[src/rtl/pkg.sv]
// Shared FIFO configuration constants used by the write-side pointer logic.
package pkg;

  // log2 of the FIFO depth used when a block does not override it.
  localparam int FIFO_ADDR_WIDTH = 9;

endpackage

[src/rtl/wptr_full_ctrl.sv]
// Write-domain pointer and full/occupancy control for an asynchronous FIFO.
// Keeps the binary and Gray write pointers, synchronizes the Gray read pointer
// through two flops, and produces full, occupancy and a sticky overflow flag.
// Optional feature: define WPTR_AFULL_EN to build the registered almost-full
// flag; without it f_afull is a constant 0 and no threshold logic exists.
module wptr_full_ctrl
  import pkg::*;
#(
  parameter int ADDR_WIDTH   = FIFO_ADDR_WIDTH,
  parameter int AFULL_THRESH = (2**ADDR_WIDTH) - 4
) (
  input  logic                  w_clk,
  input  logic                  wrst,
  input  logic                  w_en,
  input  logic [ADDR_WIDTH:0]   rptr_gray,
  output logic [ADDR_WIDTH:0]   wptr,
  output logic [ADDR_WIDTH:0]   wptr_gray,
  output logic                  f_full,
  output logic                  f_afull,
  output logic [ADDR_WIDTH:0]   w_count,
  output logic                  w_ovf
);

  localparam int PW = ADDR_WIDTH + 1;

  // Gray to binary: each binary bit is the XOR of all Gray bits at or above it.
  function automatic logic [PW-1:0] gray2bin(input logic [PW-1:0] g);
    logic [PW-1:0] b;
    b[PW-1] = g[PW-1];
    for (int i = PW - 2; i >= 0; i--) begin
      b[i] = b[i+1] ^ g[i];
    end
    return b;
  endfunction

  // Binary to Gray conversion of a pointer value.
  function automatic logic [PW-1:0] bin2gray(input logic [PW-1:0] b);
    return b ^ {1'b0, b[PW-1:1]};
  endfunction

  // Registered state
  logic [PW-1:0] wptr_r;
  logic [PW-1:0] wptr_gray_r;
  logic [PW-1:0] rsync1_r;
  logic [PW-1:0] rsync2_r;
  logic          f_full_r;
  logic [PW-1:0] w_count_r;
  logic          w_ovf_r;

  // Next-state values
  logic          accept_s;
  logic          drop_s;
  logic [PW-1:0] wbin_next_s;
  logic [PW-1:0] wgray_next_s;
  logic [PW-1:0] rgray_full_s;
  logic [PW-1:0] rbin_s;
  logic [PW-1:0] wcount_next_s;
  logic          wfull_next_s;
  logic          wovf_next_s;

  // Next pointer, full test against the synchronized read pointer, occupancy.
  always_comb begin
    accept_s      = w_en & ~f_full_r;
    drop_s        = w_en & f_full_r;
    wbin_next_s   = wptr_r + {{ADDR_WIDTH{1'b0}}, accept_s};
    wgray_next_s  = bin2gray(wbin_next_s);
    // Full means the writer is exactly one lap ahead: the top two Gray bits
    // differ from the reader's and the rest match.
    rgray_full_s  = {~rsync2_r[ADDR_WIDTH:ADDR_WIDTH-1], rsync2_r[ADDR_WIDTH-2:0]};
    wfull_next_s  = (wgray_next_s == rgray_full_s);
    rbin_s        = gray2bin(rsync2_r);
    wcount_next_s = wbin_next_s - rbin_s;
    wovf_next_s   = w_ovf_r | drop_s;
  end

  // Two-flop synchronizer for the read-domain Gray pointer.
  always_ff @(posedge w_clk or negedge wrst) begin
    if (!wrst) begin
      rsync1_r <= {PW{1'b0}};
      rsync2_r <= {PW{1'b0}};
    end else begin
      rsync1_r <= rptr_gray;
      rsync2_r <= rsync1_r;
    end
  end

  // Write pointers, full, occupancy and sticky overflow, all updated together.
  always_ff @(posedge w_clk or negedge wrst) begin
    if (!wrst) begin
      wptr_r      <= {PW{1'b0}};
      wptr_gray_r <= {PW{1'b0}};
      f_full_r    <= 1'b0;
      w_count_r   <= {PW{1'b0}};
      w_ovf_r     <= 1'b0;
    end else begin
      wptr_r      <= wbin_next_s;
      wptr_gray_r <= wgray_next_s;
      f_full_r    <= wfull_next_s;
      w_count_r   <= wcount_next_s;
      w_ovf_r     <= wovf_next_s;
    end
  end

`ifdef WPTR_AFULL_EN
  localparam logic [PW-1:0] AFULL_LEVEL = PW'(AFULL_THRESH);

  logic f_afull_r;
  logic afull_next_s;

  // Almost-full uses the same occupancy value that feeds w_count.
  always_comb begin
    afull_next_s = (wcount_next_s >= AFULL_LEVEL);
  end

  // Almost-full register, updated on the same edge as w_count.
  always_ff @(posedge w_clk or negedge wrst) begin
    if (!wrst) begin
      f_afull_r <= 1'b0;
    end else begin
      f_afull_r <= afull_next_s;
    end
  end

  assign f_afull = f_afull_r;
`else
  // Threshold is accepted but has no effect in this build; the port is constant.
  localparam logic AFULL_TIE = (AFULL_THRESH >= 0) ? 1'b0 : 1'b0;

  assign f_afull = AFULL_TIE;
`endif

  assign wptr      = wptr_r;
  assign wptr_gray = wptr_gray_r;
  assign f_full    = f_full_r;
  assign w_count   = w_count_r;
  assign w_ovf     = w_ovf_r;

endmodule

[config.mk]
export PLATFORM = ihp-sg13g2
export DESIGN_NAME = wptr_full_ctrl
export DESIGN_NICKNAME = d
export VERILOG_FILES = /design/src/rtl/pkg.sv /design/src/rtl/wptr_full_ctrl.sv
export SDC_FILE = /design/constraint.sdc
export NUM_CORES = 1
export LEC_CHECK = 0
export BUFFER_PORTS_ARGS = -buffer_cell sg13g2_buf_2
export CAP_MARGIN = 40
export CELL_PAD_IN_SITES_DETAIL_PLACEMENT = 2
export CELL_PAD_IN_SITES_GLOBAL_PLACEMENT = 2
export CORE_MARGIN = 35
export CORE_UTILIZATION = 23
export DETAILED_ROUTE_END_ITERATION = 8
export PLACE_DENSITY = 0.6
export SLEW_MARGIN = 5
export SYNTH_ARGS = -nofsm -noshare
export SYNTH_HDL_FRONTEND = slang
export SYNTH_SLANG_ARGS = --single-unit
export TNS_END_PERCENT = 1
[constraint.sdc]
create_clock -name w_clk -period 2.5 [get_ports w_clk]
set_input_delay 0.25 -clock w_clk [delete_from_list [all_inputs] [get_ports w_clk]]
set_output_delay 0.25 -clock w_clk [all_outputs]
set_load 0.005 [all_outputs]
**Word level (Yosys, flattened, before mapping)**

Index checks and enable logic that the tools add are counted.
Widths: inputs -> output; s select.

- Register bits: 52
- Bits in latches: 0
- Memory bits (writable): 0
- Memory bits (read-only): 0
- Word-level logic and storage cells: 25
- Memories: 0

- $add $sub $neg: 2
- $mul: 0
- Divide/modulo/power cells: 0
- Order comparisons: 0
- Equal/unequal tests: 1
- Shift-type cells: 0
- Multiplexer cells: 0
- Bitwise gates (word level): 15
- Reductions and logical operators: 0

Operators with widths:

| operator | count |
|---|---|
| $add 10x1->10 | 1 |
| $eq 10x10->1 | 1 |
| $sub 10x10->10 | 1 |
| $xor 10x9->10 | 1 |
| $xor 1x1->1 | 9 |
| $and 1x1->1 | 2 |
| $not 2->2 | 1 |
| $not 1->1 | 1 |
| $or 1x1->1 | 1 |

**Logic depth before layout (Yosys ltp)**

Gate-level depths: netlist of the first run.

- Word-level depth: 10
- Gate-level depth with buffers: 14
- Gate-level depth less buffers: 12

**Least setup slack after synthesis of the first run**

OpenSTA, ideal clock, no wires.

- Kind: register to register
- Start: register rsync2_r[9]
- End: register w_count_r[8], in the netlist w_count[8]
- Arrival time: 2.171 ns
- Data required time: 2.370 ns
- Setup slack: 0.199 ns
- Stages on the path, launching flop included: 13
- Clock period less this slack: 2.301 ns
- Cell sequence: dfrbpq_1 > xnor2_1 > xnor2_1 > xnor2_1 > xor2_1 > xnor2_1 > a221oi_1 > nor4_1 > a221oi_1 > buf_2 > a22oi_1 > nand3b_1 > xor2_1

- Longest elaborated chain between the ends: 10

RTL lines:

| element | RTL line | source |
|---|---|---|
| start, declared | wptr_full_ctrl.sv:45 | `logic [PW-1:0] rsync2_r;` |
| start signal, assigned | wptr_full_ctrl.sv:80 | `rsync2_r <= {PW{1'b0}};` |
| start signal, assigned | wptr_full_ctrl.sv:83 | `rsync2_r <= rsync1_r;` |
| $xor 1x1->1 (*) | wptr_full_ctrl.sv:31 | `b[i] = b[i+1] ^ g[i];` |
| $xor 1x1->1 (8 in series) | wptr_full_ctrl.sv:31 |  |
| $sub 10x10->10 (*) | wptr_full_ctrl.sv:72 | `wcount_next_s = wbin_next_s - rbin_s;` |
| named net wcount_next_s[8] | wptr_full_ctrl.sv:57 | `logic [PW-1:0] wcount_next_s;` |
| end signal, assigned | wptr_full_ctrl.sv:93 | `w_count_r <= {PW{1'b0}};` |
| end signal, assigned | wptr_full_ctrl.sv:99 | `w_count_r <= wcount_next_s;` |
| end, declared | wptr_full_ctrl.sv:47 | `logic [PW-1:0] w_count_r;` |

The timed path passes the listed nets; every way through them passes the cells marked *.

**Worst setup path in the final report of the first run**

- Start: register f_full_r, in the netlist f_full
- End: register w_count_r[8], in the netlist w_count[8]

- Longest elaborated chain between the ends: 4

RTL lines:

| element | RTL line | source |
|---|---|---|
| start, declared | wptr_full_ctrl.sv:46 | `logic f_full_r;` |
| start signal, assigned | wptr_full_ctrl.sv:98 | `f_full_r <= wfull_next_s;` |
| $not 1->1 | wptr_full_ctrl.sv:63 | `accept_s = w_en & ~f_full_r;` |
| $and 1x1->1 | wptr_full_ctrl.sv:63 |  |
| $add 10x1->10 | wptr_full_ctrl.sv:65 | `wbin_next_s = wptr_r + {{ADDR_WIDTH{1'b0}}, accept_s};` |
| named net wbin_next_s[4] | wptr_full_ctrl.sv:53 | `logic [PW-1:0] wbin_next_s;` |
| $sub 10x10->10 | wptr_full_ctrl.sv:72 |  |
| named net wcount_next_s[8] | wptr_full_ctrl.sv:57 |  |

The timed path passes the listed nets, and every way through them passes these cells.

==> out/qor.yml, run 1 <==
outcome: "finished, final reports clean"
drtIter0Drc: 70
vias: 1965
pin_count: 46
reg2reg_depth: 11
drc_errors: 0
cts_root_buf: "buf_8"
layout_worst_path_cycle_share: 0.8993
cts_hold_buf: 0
fin_nets: 340
crit_start: "f_full$_DFF_PN0_"
synth.area.top_cells: "dfrbpq_1 (54%), xnor2_1 (14%), xor2_1 (3.8%), o21ai_1 (2.9%), a221oi_1 (2.8%)"
slew_violations: 0
cp-end-kind: "flip-flop"
ir_drop_mv: 6.539
synth.most_common_cell: "dfrbpq_1"
setup_viol: 0
p_int_uw: 2234
crit_cells: 11
taps: 0
ant_nets: 0
synth_comb_area_leader: "XOR/XNOR gates"
min_path_type: "in -> reg"
synth_area_leader_cell: "dfrbpq_1"
synth-simple-area-share: 0.1497
die_y_um: 211.9
htreeDepth: 3
worstReg2RegEnd: "w_count[8]$_DFF_PN0_"
areaGrowthSynthToFinish_pct: 17.40
die_area_um2: 44880
place_area_um2: 5178
synth_compound_area_frac: 0.09288
synth-seq-cells: 51
rows: 36
cp_slowest_stage_delay_ps: 270
grt_pass1_vias: 2229
rsz0062_at_grt: "true"
pwr-share-clk: 0.152
n_antenna_cell: 0
required_ps: 2560
hold_viol_final: 0
synth_mux_area_frac: 0.008232
p_sw_uw: 960.8
yosysSeqAreaShare: 0.5398
fp.dieW_um: 211.9
yosys.cell_types.count: 29
max_freq_mhz: 444.8
clock_skew_ps: 5.195
drv_fanout: 0
crit_buf_inv: 0
min_from: "rptr_gray[3]"
p_per_area_nw_per_um2: 588.1
syn_area_per_cell_um2: 18.59
syn_inst: 249
overflow: 0
cts_buffer_depth: 2
wl_per_cell_um: 32.04
synthXorXnorAreaFrac: 0.1819
synthTopCellsByCount: "dfrbpq_1 (51), xnor2_1 (46), nor2_1 (17)"
track_usage: 0.03258
slew_headroom: 0.8593
syn-num-nets: 262
reg2reg_slack_ps: 250
critPathKind: "reg -> reg"
path_delay_family: "simple AND/OR/NAND/NOR gates"
cp.arrival_ps: 2310
gp_congestion: 0.4750
reg2reg_from: "f_full$_DFF_PN0_"
mappedNetlistArea_um2: 4629
coreArea_um2: 19270
hpwl_um: 8498
cp-start-kind: "flip-flop"
fillers: 1370
synthFlopType: "dfrbpq_1"
vias_per_cell: 5.955
drive_above_1_share: 0.1788
whs_endpoint: "rsync1_r[3]$_DFF_PN0_"
synth_top_area_share: 0.5398
crit_chain: "nor2b_1 -> nand4_1 -> or2_1 -> xnor2_1 -> nand2_1 -> a221oi_1 -> nor4_1 -> a21oi_1 -> a22oi_1 -> nand3b_1 -> xor2_1"
sw_frac_of_total: 0.3006
antenna_found_initial: 0
worst_slack_ps: 251.7
port_buffers: 44
slowest_stage: "nor2b_1"
worst_pin_slew_ps: 352.7
grt_max_degree: 9
cts.sinks: 51
cts_tree: "built"
post-route-cell-area_um2: 5434
wl_um: 10570
final.min_clock_period_ps: 2248
power_frac_comb: 0.371
pre_cts_ws_ps: 114.5
pwr-share-seq: 0.477
cts_buffers: 9
grt_first_pass_wirelength_um: 16210
holdPathStages: 1
insertion_delay_ps: 180
cp_max_fo: 8
synth_warnings: 1
maxCapViolCount: 0
p_leak_uw: 0.8802
drt-pass1-iter-count: 4
clk_pin_slew_worst_paths_ps: 30
initial_utilization: 0.2402
kinds of logic after synthesis:
group,count (synthesis)
AND/OR/NAND/NOR,78
other,1
buffers and inverters,19
flip-flops,51
XOR/XNOR,58
AO/OA/AOI/OAI,40
multiplexers,2
metrics by stage:
step	total power (uW)	cells	hold slack [ps]	TNS, ps	util
6_report	3196	330	153.6	0	0.2820
5_1_grt	3437	330	122.9	-17.64	0.2820
3_5_place_dp	2747	314	185.3	0	0.2687
4_1_cts	3258	328	135.2	0	0.2812
2_1_floorplan	2277	249	183.6	0	-
3_3_place_gp	2735	314	184.3	0	0.2687
sequential cells by signal (all words and copies together), names as in the netlist:
signal     count
f_full         1
w_ovf          1
w_count       10
rsync2_r      10
wptr           9
wptr_gray     10
rsync1_r      10
layer usage:
layer | routed length (um) | GRT usage | up-vias
Metal4 | 112 | 0 | 2
Metal5 | 6 | 0 | -
Metal2 | 5953 | 0.08347 | 892
Metal1 | - | - | 1054
Metal3 | 4501 | 0.05023 | 17
what timing repair did:
action,CTS,global route
gates resized for setup,0,1
setup endpoints to repair,0,4
setup buffers,0,2
worst max path at each step:
| stage | to | slack [ps] |
|---|---|---|
| floorplan | w_count[8]$_DFF_PN0_ | 200 |
| global placement | w_count[8]$_DFF_PN0_ | 130 |
| detailed placement | w_count[8]$_DFF_PN0_ | 110 |
| CTS | w_count[8]$_DFF_PN0_ | 170 |
| global route | f_full$_DFF_PN0_ | -20 |
| finish | w_count[8]$_DFF_PN0_ | 250 |
area by class of cell:
type	instances	area (um^2)	area share
Timing Repair Buffer	73	613.3	0.1129
Multi-Input combinational cell	178	2003	0.3686
Clock inverter	5	27.22	0.005008
Clock buffer	9	212.3	0.03907
Inverter	13	72.58	0.01336
Tie cell	1	7.258	0.001336
Sequential cell	51	2498	0.4598
cells in the final DEF, fill, tap and decap left out, types with 4 or more instances in the layout:
master	n
nor4_1	4
dfrbpq_1	51
inv_1	17
o21ai_1	15
nand2_1	16
a221oi_1	9
nor2b_1	4
a21oi_1	10
buf_2	46
nand4_1	7
buf_1	27
xnor2_1	46
nor2_1	17
buf_8	9
nand2b_1	7
xor2_1	12
nand3_1	7
nor3_1	6
worst register-to-register path, stage by stage (launching register included):
cell      delay, ps
dfrbpq_1        210
nor2b_1         270
nand4_1         250
or2_1           180
xnor2_1         190
nand2_1         100
a221oi_1        200
nor4_1          110
a21oi_1         250
a22oi_1         130
nand3b_1        140
xor2_1          110
power by group through the flow:
stage | logic, uW | clock network (uW) | registers, uW
2_1_floorplan | 756 | 0 | 1520
3_5_place_dp | 1210 | 0 | 1540
4_1_cts | 1220 | 508 | 1530
6_report | 1180 | 487 | 1520
3_3_place_gp | 1200 | 0 | 1540
5_1_grt | 1350 | 542 | 1540
Note: power is estimated with default switching activity, not from simulation.
==> run 2, diff against run 1 <==
--- a/config.mk
+++ b/config.mk
@@ -12,7 +12,8 @@
 export CORE_MARGIN = 35
 export CORE_UTILIZATION = 23
 export DETAILED_ROUTE_END_ITERATION = 8
-export PLACE_DENSITY = 0.6
+export PLACE_DENSITY = 0.62
+export REMOVE_ABC_BUFFERS = 1
 export SLEW_MARGIN = 5
 export SYNTH_ARGS = -nofsm -noshare
 export SYNTH_HDL_FRONTEND = slang
==> constraint.sdc (replaced) <==
create_clock -name w_clk -period 1.8 [get_ports w_clk]
set_input_delay 0.18 -clock w_clk [delete_from_list [all_inputs] [get_ports w_clk]]
set_output_delay 0.18 -clock w_clk [all_outputs]
set_load 0.005 [all_outputs]
==> run 2 against run 1 <==
The flow now finishes with violations (setup timing). Design area increased by 11%. Setup slack got worse by 490 ps. Utilization is 3.2 points higher. Register-to-register slack got worse by 490 ps. Critical path depth increased by 3. First-iteration DRC count is 51% higher.
==> out/qor.yml, run 2 (synthesis results as in run 1) <==
outcome: "finished, violations left"
violations: "setup timing"
cts_buffer_depth: 2
gp_congestion: 0.4845
drt-pass1-iter-count: 4
overflow: 0
pre_cts_ws_ps: -351.9
cts.sinks: 51
min_from: "rptr_gray[2]"
pin_count: 46
slew_headroom: 0.8997
place_area_um2: 5590
metal4WireLength_um: 82
utilization: 0.3141
cp-start-kind: "flip-flop"
p_total_uw: 4803
cp.arrival_ps: 2100
hold_viol_final: 0
cp-end-kind: "flip-flop"
min_path_type: "in -> reg"
pwr-share-clk: 0.139
rsz0062_at_grt: "true"
wl_metal2_um: 6614
post-route-cell-area_um2: 6053
ant_nets: 0
track_usage: 0.03447
power_frac_comb: 0.426
maxCapViolCount: 0
port_buffers: 44
drive_above_1_share: 0.2005
reg2reg_from: "wptr[0]$_DFF_PN0_"
vias: 2219
drtIter0Drc: 106
p_int_uw: 3339
cts_root_buf: "buf_8"
p_sw_uw: 1463
die_area_um2: 44880
p_leak_uw: 0.8463
ir_drop_mv: 9.838
slew_violations: 0
worst_pin_slew_ps: 251.6
antenna_found_initial: 0
max_freq_mhz: 491.1
setup_viol: 6
clk_pin_slew_worst_paths_ps: 30
die_y_um: 211.9
drv_fanout: 0
vias_per_cell: 5.493
cts_buffers: 9
highest_layer: "Metal4"
cp_max_fo: 7
critPathKind: "reg -> reg"
fp.dieW_um: 211.9
rows: 36
layout_worst_path_cycle_share: 1.131
areaGrowthSynthToFinish_pct: 30.77
wl_per_cell_um: 28.23
taps: 0
clock_skew_ps: 5.999
grt_pass1_vias: 2483
grt_max_degree: 9
drc_errors: 0
crit_start: "wptr[0]$_DFF_PN0_"
insertion_delay_ps: 180
final_cell_mix: "buf_1 (90), buf_2 (56), dfrbpq_1 (48)"
htreeDepth: 3
fin_nets: 414
coreArea_um2: 19270
final_common_cell: "buf_1"
hpwl_um: 9154
dr_wl_metal3_um: 4707
cts_tree: "built"
grt_first_pass_wirelength_um: 17230
n_antenna_cell: 0
worst_slack_ps: -236.4
sw_frac_of_total: 0.3046
pwr-share-seq: 0.436
wl_um: 11400
required_ps: 1860
p_per_area_nw_per_um2: 793.4
cts_hold_buf: 0
final.min_clock_period_ps: 2036
initial_utilization: 0.2402
-- run 2: critical path: stages (launching register included) --
cell and delay (ps):
dfrbpq_1 210, buf_1 90, nand4_1 180, buf_1 120, xnor2_1 160, inv_2 90
nand3_1 100, a21oi_1 110, o21ai_1 100, and2_1 90, a221oi_1 180, buf_2 160
a22oi_1 90, nand3b_1 130, xor2_1 110
-- run 2: area by class of cell --
type,count,area [um^2]
clock buffer,9,212.3
clock inverter,5,27.22
fill,1350,13220
inverter,13,72.58
multi-input combinational,178,2054
sequential,51,2504
tie,1,7.258
timing repair buffer,147,1176
-- run 2: power by group through the flow --
stage	clock, uW	combinational [uW]	sequential [uW]
after floorplan	0	999	2140
after global placement	0	1890	2100
after detailed placement	0	1910	2110
after CTS	696	2060	2100
after global routing	734	2300	2120
final	666	2040	2090
-- run 2: path summary, 6_finish.rpt --
check,end,slack (ps),cells past startpoint
worst max-delay path,w_count[8]$_DFF_PN0_,-240,14
max in group asynchronous,rsync2_r[5]$_DFF_PN0_,1050,3
worst min-delay path,rsync1_r[2]$_DFF_PN0_,90,1
worst min register to register,rsync2_r[3]$_DFF_PN0_,190,0
worst max register to register,w_count[8]$_DFF_PN0_,-240,14
min in group asynchronous,rsync1_r[1]$_DFF_PN0_,230,1
-- run 2: through the flow --
stage / hold WS, ps / TNS [ps] / std cells
after floorplan: 183.6 / -2894 / 243
after global placement: 184.0 / -1503 / 370
after detailed placement: 185.3 / -1720 / 370
after CTS: 67.46 / -1007 / 400
after global routing: 55.64 / -2349 / 404
final: 86.58 / -917.5 / 404
-- run 2: repair_timing --
item	4_1_cts	5_1_grt
setup buffers	16	4
pin swaps	25	9
gates resized for setup	14	6
endpoints found under the setup margin	9	11
-- run 2: per-layer routing --
layer   up-vias  track usage
Metal5        -            0
Metal1     1202            -
Metal2     1003      0.08970
Metal4        0            0
Metal3       14      0.05206
==> run 3, diff against run 2 <==
--- a/config.mk
+++ b/config.mk
@@ -10,9 +10,9 @@
 export CELL_PAD_IN_SITES_DETAIL_PLACEMENT = 2
 export CELL_PAD_IN_SITES_GLOBAL_PLACEMENT = 2
 export CORE_MARGIN = 35
-export CORE_UTILIZATION = 23
+export CORE_UTILIZATION = 35
 export DETAILED_ROUTE_END_ITERATION = 8
-export PLACE_DENSITY = 0.62
+export PLACE_DENSITY = 0.85
 export REMOVE_ABC_BUFFERS = 1
 export SLEW_MARGIN = 5
 export SYNTH_ARGS = -nofsm -noshare
==> run 3 against run 2 <==
The run still ends with setup timing unresolved. Total power decreased by 4.0%. Critical path depth unchanged. Clock power decreased by 33%. First-iteration DRC count increased by 6.6%. Wire length increased by 8.9%. Via count increased by 3.9%. Final cell count decreased by 5.0%. Flip-flop and latch count unchanged. Largest cell class unchanged.
==> out/qor.yml, run 3 (synthesis results as in run 1) <==
final_common_cell: "buf_1"
dr_wl_metal3_um: 4794
initial_utilization: 0.3681
p_per_area_nw_per_um2: 784.5
die_y_um: 185.0
fp.dieW_um: 185.0
hold_ws_ps: 31.96
rsz0062_at_grt: "true"
cts_tree: "built"
maxCapViolCount: 0
vias: 2306
min_path_type: "in -> reg"
areaGrowthSynthToFinish_pct: 26.93
rows: 29
layout_worst_path_cycle_share: 1.225
drt-pass1-iter-count: 4
vias_per_cell: 6.005
final_cell_mix: "buf_1 (64), buf_2 (57), dfrbpq_1 (49)"
drive_above_1_share: 0.2083
required_ps: 1910
reg2reg_from: "rsync2_r[9]$_DFF_PN0_"
cts.sinks: 51
taps: 0
outcome: "finished, violations left"
critPathKind: "reg -> reg"
overflow: 0
n_antenna_cell: 0
cts_buffers: 9
clock_skew_ps: 10.97
hold_viol_final: 0
wl_per_cell_um: 32.35
grt_max_degree: 9
whs_endpoint: "rsync1_r[9]$_DFF_PN0_"
hpwl_um: 8898
worst_slack_ps: -405.7
grt_pass1_vias: 2425
drv_fanout: 0
track_usage: 0.04643
holdPathStages: 1
cp-end-kind: "flip-flop"
cts_root_buf: "buf_4"
cts_buffer_depth: 2
max_freq_mhz: 453.4
pin_count: 46
port_buffers: 44
clk_pin_slew_worst_paths_ps: 50
use_metal3: 0.06774
final.min_clock_period_ps: 2206
top_usage_layer: "Metal2"
ant_nets: 0
ir_drop_mv: 9.041
grt_first_pass_wirelength_um: 17620
wl_um: 12420
reg2reg_depth: 14
min_from: "rptr_gray[9]"
cp.arrival_ps: 2320
crit_start: "rsync2_r[9]$_DFF_PN0_"
htreeDepth: 3
cp-start-kind: "flip-flop"
setup_tns_ps: -2116
wl_metal2_um: 7232
drtIter0Drc: 113
cp_max_fo: 7
coreArea_um2: 12580
slew_headroom: 0.8938
violations: "setup timing"
insertion_delay_ps: 240
p_leak_uw: 0.4441
antenna_found_initial: 0
fin_nets: 394
slew_violations: 0
multiInputGateArea_um2: 2056
reg2reg_slack_ps: -410
worstReg2RegEnd: "w_count[9]$_DFF_PN0_"
die_area_um2: 34220
grt.metal2_usage: 0.1235
setup_viol: 9
drc_errors: 0
metal4WireLength_um: 395
worst_pin_slew_ps: 266.4
gp_congestion: 0.4933
regArea_um2: 2502
fillers: 814
grt.metal4_usage: 0.0005144
run 3: cell types whose count changed in the layout (fill, tap and decap cells not counted), moves of 6 or more:
cell	before	now
buf_1	90	64
buf_4	1	9
dlygate4sd3_1	0	6
buf_8	9	0
run 3: repair_timing:
action,CTS,global route
pin swaps,10,11
setup buffers,4,6
endpoints found under the setup margin,10,11
hold buffers,0,6
gates resized for setup,9,8
hold endpoints to repair,0,6
run 3: power breakdown:
part,internal [uW],switching [uW]
logic,915,1150
registers,1990,111
clock network,193,253
run 3: metrics by stage:
step | instance area [um^2] | utilization | worst slack [ps] | instances | total power (uW)
2_1_floorplan | 4581 | - | -617.5 | 243 | 3137
3_3_place_gp | 5476 | 0.4354 | -207.9 | 354 | 3882
3_5_place_dp | 5476 | 0.4354 | -303.6 | 354 | 3966
4_1_cts | 5708 | 0.4539 | -277.4 | 372 | 4510
5_1_grt | 5875 | 0.4672 | -566.3 | 384 | 4898
6_report | 5875 | 0.4672 | -405.7 | 384 | 4609
run 3: how the worst max path moves through the flow:
| stage | depth (start not counted) | end | slack, ps |
|---|---|---|---|
| floorplan | 11 | w_count[8]$_DFF_PN0_ | -620 |
| global placement | 12 | w_count[9]$_DFF_PN0_ | -210 |
| detailed placement | 12 | w_count[9]$_DFF_PN0_ | -300 |
| CTS | 13 | w_count[6]$_DFF_PN0_ | -280 |
| global route | 13 | w_count[9]$_DFF_PN0_ | -570 |
| finish | 14 | w_count[9]$_DFF_PN0_ | -410 |
run 3: layout make-up:
type / count / share of cell area
Sequential cell: 51 / 0.4259
Multi-Input combinational cell: 178 / 0.3499
Timing Repair Buffer: 127 / 0.1838
Clock buffer: 9 / 0.02224
Inverter: 13 / 0.01235
Clock inverter: 5 / 0.004632
Tie cell: 1 / 0.001235
run 3: critical path, stage by stage, from the launching register on:
cell and delay [ps]:
dfrbpq_2 200, xnor2_1 120, xnor2_1 160, xnor2_1 160, xor2_1 170, buf_1 100
buf_1 130, xnor2_1 120, o21ai_1 110, and2_1 100, a221oi_1 170, buf_2 160
nand4_1 190, nand4_1 100, xnor2_1 100
run 3: metal layers:
metal | share of wire | vias up
Metal1 | - | 1156
Metal4 | 0.032 | 0
Metal2 | 0.58 | 1082
Metal5 | 0 | -
Metal3 | 0.39 | 68
